### src/rtl/byte_serial_add_ctrl_pkg.sv
// rtl/byte_serial_add_ctrl_pkg.sv - shared state encodings, byte width and counter sizing for the byte-serial adder
package byte_serial_add_ctrl_pkg;

  // Width of the shared adder datapath
  localparam int BYTE_W = 8;

  typedef enum logic [1:0] {
    S_IDLE = 2'd0,
    S_RUN  = 2'd1,
    S_DONE = 2'd2
  } bsa_state_t;

  // Byte counter width: clog2(nbytes), never narrower than one bit
  function automatic int cnt_width(input int nbytes);
    return (nbytes > 1) ? $clog2(nbytes) : 1;
  endfunction

endpackage

### src/rtl/byte_serial_add_ctrl_s8_bit_adder.sv
// rtl/byte_serial_add_ctrl_s8_bit_adder.sv - 8-bit ripple-carry adder shared by the byte-serial sequencer
module s8_bit_adder (
  input  logic [7:0] a,
  input  logic [7:0] b,
  input  logic       cin,
  output logic [7:0] s,
  output logic       cout
);

  // Ripple the carry bit by bit through eight full adders
  always_comb begin
    logic c;
    c = cin;
    s = '0;
    for (int i = 0; i < 8; i++) begin
      s[i] = a[i] ^ b[i] ^ c;
      c    = (a[i] & b[i]) | (c & (a[i] ^ b[i]));
    end
    cout = c;
  end

endmodule

### src/rtl/byte_serial_add_ctrl.sv
// rtl/byte_serial_add_ctrl.sv - wide add sequencer over one 8-bit adder, LSB byte first; BSA_SUBTRACT_EN adds the sub port
module byte_serial_add_ctrl
  import byte_serial_add_ctrl_pkg::*;
#(
  parameter int NBYTES = 4
) (
  input  logic                  clk,
  input  logic                  rst,
  input  logic                  start,
  input  logic [8*NBYTES-1:0]   a,
  input  logic [8*NBYTES-1:0]   b,
`ifdef BSA_SUBTRACT_EN
  input  logic                  sub,
`endif
  output logic                  busy,
  output logic                  done,
  output logic [8*NBYTES-1:0]   sum,
  output logic                  carry_out
);

  localparam int W  = 8 * NBYTES;
  localparam int CW = cnt_width(NBYTES);
  localparam logic [CW-1:0] LAST_CNT = CW'(NBYTES - 1);

  bsa_state_t    state;
  logic [CW-1:0] cnt;
  logic          carry_q;
  logic [W-1:0]  a_sh;
  logic [W-1:0]  b_sh;
  logic [W-1:0]  sum_sh;
  logic [W-1:0]  sum_shift;
  logic [7:0]    add_b;
  logic [7:0]    add_s;
  logic          add_c;
  logic          invert_b;
  logic          start_cin;

`ifdef BSA_SUBTRACT_EN
  logic sub_q;
  assign invert_b  = sub_q;
  assign start_cin = sub;
`else
  assign invert_b  = 1'b0;
  assign start_cin = 1'b0;
`endif

  // Subtraction feeds the inverted B byte; the +1 comes from the initial carry
  assign add_b = b_sh[7:0] ^ {8{invert_b}};

  s8_bit_adder u_adder (
    .a    (a_sh[7:0]),
    .b    (add_b),
    .cin  (carry_q),
    .s    (add_s),
    .cout (add_c)
  );

  // New result byte enters at the top so the LSB byte ends at [7:0] after NBYTES steps
  assign sum_shift = (sum_sh >> BYTE_W) | (W'(add_s) << (W - BYTE_W));

  // Sequencer FSM with registered handshake and result outputs
  always_ff @(posedge clk or posedge rst) begin
    if (rst) begin
      state     <= S_IDLE;
      cnt       <= '0;
      carry_q   <= 1'b0;
      a_sh      <= '0;
      b_sh      <= '0;
      sum_sh    <= '0;
      sum       <= '0;
      carry_out <= 1'b0;
      busy      <= 1'b0;
      done      <= 1'b0;
`ifdef BSA_SUBTRACT_EN
      sub_q     <= 1'b0;
`endif
    end else begin
      case (state)
        S_IDLE: begin
          done <= 1'b0;
          if (start) begin
            a_sh    <= a;
            b_sh    <= b;
            carry_q <= start_cin;
            cnt     <= '0;
            busy    <= 1'b1;
            state   <= S_RUN;
`ifdef BSA_SUBTRACT_EN
            sub_q   <= sub;
`endif
          end
        end
        S_RUN: begin
          sum_sh  <= sum_shift;
          carry_q <= add_c;
          a_sh    <= a_sh >> BYTE_W;
          b_sh    <= b_sh >> BYTE_W;
          cnt     <= cnt + 1'b1;
          if (cnt == LAST_CNT) begin
            sum       <= sum_shift;
            carry_out <= add_c;
            done      <= 1'b1;
            state     <= S_DONE;
          end
        end
        S_DONE: begin
          done  <= 1'b0;
          busy  <= 1'b0;
          state <= S_IDLE;
        end
        default: begin
          done  <= 1'b0;
          busy  <= 1'b0;
          state <= S_IDLE;
        end
      endcase
    end
  end

endmodule

### config.mk
export PLATFORM = ihp-sg13g2
export DESIGN_NAME = byte_serial_add_ctrl
export DESIGN_NICKNAME = d
export VERILOG_FILES = /design/src/rtl/byte_serial_add_ctrl_pkg.sv /design/src/rtl/byte_serial_add_ctrl_s8_bit_adder.sv /design/src/rtl/byte_serial_add_ctrl.sv
export SDC_FILE = /design/constraint.sdc
export NUM_CORES = 1
export LEC_CHECK = 0
export BUFFER_PORTS_ARGS = -buffer_cell sg13g2_buf_4
export CELL_PAD_IN_SITES_DETAIL_PLACEMENT = 0
export CELL_PAD_IN_SITES_GLOBAL_PLACEMENT = 1
export CORE_ASPECT_RATIO = 1.75
export CORE_MARGIN = 35
export CORE_UTILIZATION = 40
export CTS_CLUSTER_SIZE = 5
export DETAILED_ROUTE_END_ITERATION = 12
export PLACE_DENSITY = 0.73
export RECOVER_POWER = 50
export SYNTH_ARGS = -nofsm -noshare
export SYNTH_HDL_FRONTEND = slang
export SYNTH_HIERARCHICAL = 1
export SYNTH_SLANG_ARGS = --single-unit
### constraint.sdc
create_clock -name clk -period 3.6 [get_ports clk]
set_input_delay 0.72 -clock clk [delete_from_list [all_inputs] [get_ports clk]]
set_output_delay 0.72 -clock clk [all_outputs]
set_load 0.05 [all_outputs]
Word level (Yosys, flattened, before mapping)
Cells that the tools add are included.

word-level totals
  bits in registers = 136
  latch bits = 0
  bits in writable memories = 0
  bits in read-only memories = 0
  bits of input ports = 67
  output and inout port bits = 35
  logic and storage cells = 78
  memories = 0

cells by class
  $add $sub $neg = 1
  multipliers = 0
  divide/modulo/power cells = 0
  magnitude comparators = 0
  equal/unequal tests = 4
  shift-type cells = 0
  multiplexer cells = 15
  bitwise logic cells = 42
  reductions and logical operators = 6

operators with widths
  cell                                                              number
  32-bit case mux with 2 select lines                               2
  32-bit 2-to-1 mux                                                 2
  24-bit by 32-bit bitwise OR with 32-bit output                    1
  1-bit bitwise AND                                                 16
  1-bit XOR                                                         16
  1-bit bitwise OR                                                  8
  2-bit case mux with 2 select lines                                2
  2-bit AND reduction                                               4
  2-bit 2-to-1 mux                                                  3
  1-bit 2-to-1 mux                                                  4
  2-bit inequality test (second input constant)                     2
  1-bit case mux with 2 select lines                                2
  2-bit by 1-bit adder with 2-bit output (second input constant)    1
  2-bit by 1-bit == test with 1-bit output (second input constant)  1
  2-bit == test (second input constant)                             1
  2-bit zero test                                                   1
  2-bit nonzero test                                                1
  1-bit NOT                                                         1

Longest topological paths before layout
Gate-level depths: netlist of run 1.

  word-level depth = 18
  gate-level depth with buffers = 8

Hierarchy
Netlist of run 1, hierarchy kept.

modules (own cells, without submodules)
  module                times used  cells an instance  area each (µm²)
  byte_serial_add_ctrl  1           493                10333.0
  s8_bit_adder          1           69                 718.4

Worst setup path before layout of run 1
No wires, ideal clock.

  path kind = input to register
  from = input start
  to = register b_sh[0]
  setup time = 0.122 ns
  arrival time = 1.232 ns
  data required time = 3.478 ns
  setup slack = 2.246 ns
  stages on the path = 7
  path buffers = 4
  cells stage by stage = buf_2 -> nor2b_1 -> buf_2 -> buf_8 -> buf_8 -> a22oi_1 -> nand2_1

on the way
  longest elaborated chain between the ends = 2

ends and longest elaborated chain
  item                             RTL line                    text
  start: declaration               byte_serial_add_ctrl.sv:9   input logic start,
  2-bit inequality test (no line)  --
  2-bit AND reduction (no line)    --
  end signal: assignment           byte_serial_add_ctrl.sv:97  b_sh <= b_sh >> BYTE_W;
  end: declaration                 byte_serial_add_ctrl.sv:29  logic [W-1:0] b_sh;

Every way passes these cells.
A chain may end at the register's enable or synchronous reset.

Worst setup path in the final report of run 1
  from = register state[1]
  to = register sum[10]

on the way
  longest elaborated chain between the ends = 2

ends and longest elaborated chain
  item                                      RTL line                     text
  start: declaration                        byte_serial_add_ctrl.sv:25   bsa_state_t state;
  start signal: assignment                  byte_serial_add_ctrl.sv:64   state <= S_IDLE;
  start signal: assignment                  byte_serial_add_ctrl.sv:87   state <= S_RUN;
  start signal: assignment                  byte_serial_add_ctrl.sv:103  state <= S_DONE;
  2-bit by 1-bit == test with 1-bit output  byte_serial_add_ctrl.sv:78   case (state)
  2-bit AND reduction (no line)             --
  end signal: assignment                    byte_serial_add_ctrl.sv:100  sum <= sum_shift;
  end: declaration                          byte_serial_add_ctrl.sv:17   output logic [8*NBYTES-1:0] sum,

Every way passes these cells.

==> results of run 1 <==
==> flip-flops by register name, indices dropped and copies added (netlist names) <==
name and count:
cnt 2, busy 1, carry_q 1, done 1, sum 32, sum_sh 24
a_sh 32, b_sh 32, carry_out 1, state 2
==> synth_stat cells (8+ instances only) <==
cell      number
o21ai_1       30
nand2_1       58
nand3_1       15
buf_2         20
mux2_1        57
inv_1         18
nor2b_1       54
buf_1         11
xnor2_1       11
dfrbpq_1     128
a22oi_1       99
nor2_1        13
buf_8          8
==> through the flow <==
step / hold WS, ps / setup slack (ps)
detailed placement: 284 / 1680
finish: 292 / 1900
CTS: 297 / 2020
floorplan: 270 / 483
global route: 312 / 1670
global placement: 283 / 1710
==> layout make-up <==
cell class,instances,area [um^2],share of cell area (%)
multi-input cells,372,4060,29.2
inverters,18,98.0,0.704
flip-flops and latches,128,6270,45.1
repair buffers,173,1980,14.2
clock buffers,49,1500,10.8
==> power by group through the flow <==
stage,logic (mW),clock network (mW),registers (mW)
detailed placement,1.74,0,3.10
global route,1.89,1.92,3.14
global placement,1.72,0,3.08
finish,1.72,1.84,3.08
CTS,1.75,1.85,3.09
floorplan,1.10,0,3.27
==> worst min path at each step <==
stage               end  slack [ps]  cells after the start
3_3_place_gp       done         280                      2
6_report           done         290                      2
3_5_place_dp       done         280                      2
2_1_floorplan  a_sh[30]         270                      2
4_1_cts            done         300                      2
5_1_grt        b_sh[27]         310                      2
==> kinds of logic after synthesis <==
logic type             after synthesis  share of synthesized area (%)
AND/OR/NAND/NOR                    162                           12.4
multiplexers                        57                           9.36
XOR/XNOR                            15                           1.97
AO/OA/AOI/OAI                      138                           13.1
buffers and inverters               62                           6.45
flip-flops                         128                           56.7
==> worst max-delay path: stages, from the launching register on <==
cell and delay, ps:
dfrbpq_1 260, nor2b_1 350, and3_1 330, buf_1 190, buf_1 240, mux2_1 210
==> routing by layer <==
metal,up-vias,GRT usage [%]
Metal4,0,0
Metal5,-,0
Metal3,72,8.63
Metal1,2465,-
Metal2,2159,13.4
==> metrics.csv, run 1 <==
metric,value,unit
vias,4696,
antenna_found_initial,0,
finalCritPeriodShare,47.1,%
fanout_violations,1,
clock_latency,370,ps
r2r_cells,5,
final_cell_count_no_fill,740,
wl_per_cell,30.8,um
place.gp.congestion,0.535,
ys_seq_elements,128,
design_area,13900,um^2
portBuffers,101,
p_comb_share,26.0,%
crit_fanout,8,
cp.arrival,1940,ps
setup.worst_path.class,flip-flop to flip-flop,
layout_commonest_cell,dfrbpq_1,
min_period,1700,ps
diodes,0,
yosys_warnings,4,
seqPwrFrac,46.4,%
drive_above_1_share,20.0,%
grt_usage,5.40,%
synth_top_cell_by_area,dfrbpq_1,
io_pins,102,
cts_buffer_depth,3,
ir_drop,5950,uV
cts_tree,done,
finalPower,6.64,mW
rows,57,
drtIter0Drc,218,
dr_wl_metal4,412,um
max_freq,589,MHz
final_util,51.5,%
cts_hold_buf,0,
path_clk_slew,20,ps
numPlacedInstances,691,
synthDistinctLibCells,31,
synth_nets,629,
routed_via_density,6.35,
cp-endpoint,sum[10],
nWellTaps,0,
synthCells,562,
dp_hpwl,17700,um
synth_area_leaders,"dfrbpq_1 (57%), a22oi_1 (9.7%), mux2_1 (9.4%), nor2b_1 (4.4%), nand2_1 (3.8%)",
firstDrtPassIters,4,
hold_class,flip-flop to flip-flop,
top_layer,Metal4,
cp-end-kind,flip-flop,
p_per_area,477,nW/um^2
failed_checks,max-fanout violations,
wl_metal3,10400,um
final_cell_mix,"dfrbpq_1 (128), a22oi_1 (99), buf_4 (99)",
root_buffer,buf_8,
placed_area,12400,um^2
pwr-share-clk,27.7,%
grt_overflow,0,
rsz0062_at_grt,no,
finalMaxSlewViolations,0,
finalSetupViolCount,0,
routed_wirelength,22800,um
synth_ff_type,dfrbpq_1,
grt_pass1_wl,35200,um
final.setup_skew,5.38,ps
drc,0,
post-cts-setup-buffers,0,
p_switching,1.76,mW
cap_violations,0,
dieArea,56700,um^2
area_delta_synth_final,25.8,%
reg2reg_to,sum[10],
slew_headroom,85.1,%
cp-startpoint,state[1],
p_leak,930,nW
h-tree-depth,5,
die_x,196,um
rrSetupSlack,1900,ps
worstSetupStartpointType,flip-flop,
nNetsFinal,809,
yosysSeqAreaShare,56.7,%
grt_pass1_vias,4849,
required,3850,ps
ant_nets,0,
die_y,290,um
synth_top_area_share,56.7,%
hold_violations,0,
worst_pin_slew,374,ps
r2r_start,state[1],
metal2_length,12000,um
syn_area_per_cell,19.7,um^2
tns,0,ps
fillers,1471,
coreArea,27000,um^2
grt_max_degree,17,
hold_start,done,
status,"complete, but fails checks",
swShare,26.6,%
initial_utilization,41.0,%
p_int,4.87,mW
cts.sinks,128,
cts_buffers,49,
cts.repair.resized,0,
netlist_area,11100,um^2
No activity file was read; power rests on OpenSTA's default activity.
==> run 2, diff against run 1 <==
PLACE_DENSITY = 0.76   (was 0.73)
clock period = 1.36 ns   (was 3.6 ns; I/O delays follow)
==> metrics.csv, run 2 (same netlist as run 1, synthesis figures left out) <==
metric,value,unit,change
place.gp.congestion,0.527,,-1.4%
finalSetupViolCount,0,,unchanged
hold_violations,0,,unchanged
finalMaxSlewViolations,0,,unchanged
finalCritPeriodShare,91.6,%,+44 points
cts_hold_buf,0,,unchanged
routed_via_density,6.25,,-1.5%
final_util,52.3,%,+0.79 points
die_y,290,um,unchanged
cp-end-kind,flip-flop,,
nNetsFinal,830,,+2.6%
die_x,196,um,unchanged
status,"complete, but fails checks",,
final_cell_mix,"dfrbpq_1 (128), a22oi_1 (99), buf_4 (95)",,
drc,0,,unchanged
io_pins,102,,unchanged
tns,0,ps,unchanged
routed_wirelength,23000,um,+1.0%
metal2_length,12300,um,+2.4%
dr_wl_metal4,630,um,+53%
dieArea,56700,um^2,unchanged
coreArea,27000,um^2,unchanged
h-tree-depth,5,,unchanged
ir_drop,17400,uV,+190%
worstSetupStartpointType,flip-flop,,
wl_metal3,10100,um,-2.6%
drive_above_1_share,20.8,%,+0.76 points
rows,57,,unchanged
holdWs,71.2,ps,-221 ps
clock_latency,360,ps,about the same
initial_utilization,41.0,%,unchanged
required,1600,ps,-2250 ps
max_freq,803,MHz,+36%
rsz0062_at_grt,no,,
dp_hpwl,18200,um,+3.1%
p_leak,924,nW,-0.58%
drtIter0Drc,216,,-0.92%
portBuffers,101,,unchanged
cts.sinks,128,,unchanged
cts_tree,done,,
cap_violations,0,,unchanged
area_delta_synth_final,27.8,%,
grt_pass1_wl,35400,um,+0.41%
nWellTaps,0,,unchanged
cts_buffer_depth,3,,unchanged
slew_headroom,85.7,%,+0.58 points
setup.worst_path.class,flip-flop to flip-flop,,
layout_commonest_cell,dfrbpq_1,,
cts_buffers,49,,unchanged
diodes,0,,unchanged
cp.arrival,1490,ps,-450 ps
vias,4756,,+1.3%
fillers,1455,,-1.1%
fanout_violations,1,,unchanged
hold_class,primary input to flip-flop,,
p_per_area,1250,nW/um^2,+160%
wl_per_cell,30.3,um,-1.7%
grt_pass1_vias,5034,,+3.8%
final.setup_skew,6.98,ps,+1.60 ps
worst_pin_slew,360,ps,-14.6 ps
failed_checks,max-fanout violations,,
min_period,1250,ps,-451 ps
grt_max_degree,17,,unchanged
root_buffer,buf_8,,
firstDrtPassIters,4,,unchanged
path_clk_slew,20,ps,about the same
grt_usage,5.43,%,+0.034 points
antenna_found_initial,0,,unchanged
grt_overflow,0,,unchanged
crit_fanout,8,,unchanged
reg_top3,"a_sh (32), b_sh (32), sum (32)",,
ant_nets,0,,unchanged
## run 2: final timing paths
kind / startpoint / endpoint / slack, ps / cells after the start
min: b[27] / b_sh[27] / 70 / 3
max in group asynchronous: rst / a_sh[30] / 370 / 4
max reg2reg: state[0] / sum[7] / 110 / 4
min in group asynchronous: rst / b_sh[25] / 550 / 3
min reg2reg: done / done / 290 / 2
max: state[0] / sum[7] / 110 / 4
## run 2: cell type report
type	count	area [um^2]	share of cell area, %
Sequential cell	128	6270	44.4
Multi-Input combinational cell	372	4070	28.8
Timing Repair Buffer	194	2180	15.5
Clock buffer	49	1500	10.6
Inverter	18	98.0	0.694
## run 2: repair_timing
action                                  4_1_cts  5_1_grt
setup buffers                                 0        1
endpoints found under the setup margin        0        3
resized for setup                             0        0
## run 2: layer usage
layer   share of wire, %  vias up  track usage (%)
Metal1                 -     2516                -
Metal2                53     2154             13.6
Metal3                44       86             8.60
Metal4               2.7        0           0.0834
Metal5                 0        -                0
## run 2: per-stage QoR
stage / worst slack, ps / power, mW / cell area [um^2] / cells
3_5_place_dp: 86.5 / 13.0 / 12700 / 711
2_1_floorplan: 184 / 11.5 / 11100 / 562
4_1_cts: 69.0 / 17.9 / 14200 / 760
3_3_place_gp: 115 / 12.8 / 12700 / 711
6_report: 114 / 17.7 / 14100 / 761
5_1_grt: 17.5 / 18.6 / 14100 / 761
## run 2: worst max-delay path, cell delays in order (launching register included)
cell	delay [ps]
dfrbpq_1	190
nor2b_2	170
and3_1	310
buf_1	250
mux2_1	210
## run 2: report_power, final
group          total [mW]  internal [mW]  switching, mW
registers            8.09           7.33          0.754
clock network        4.83           3.48           1.35
logic                4.76           2.17           2.58
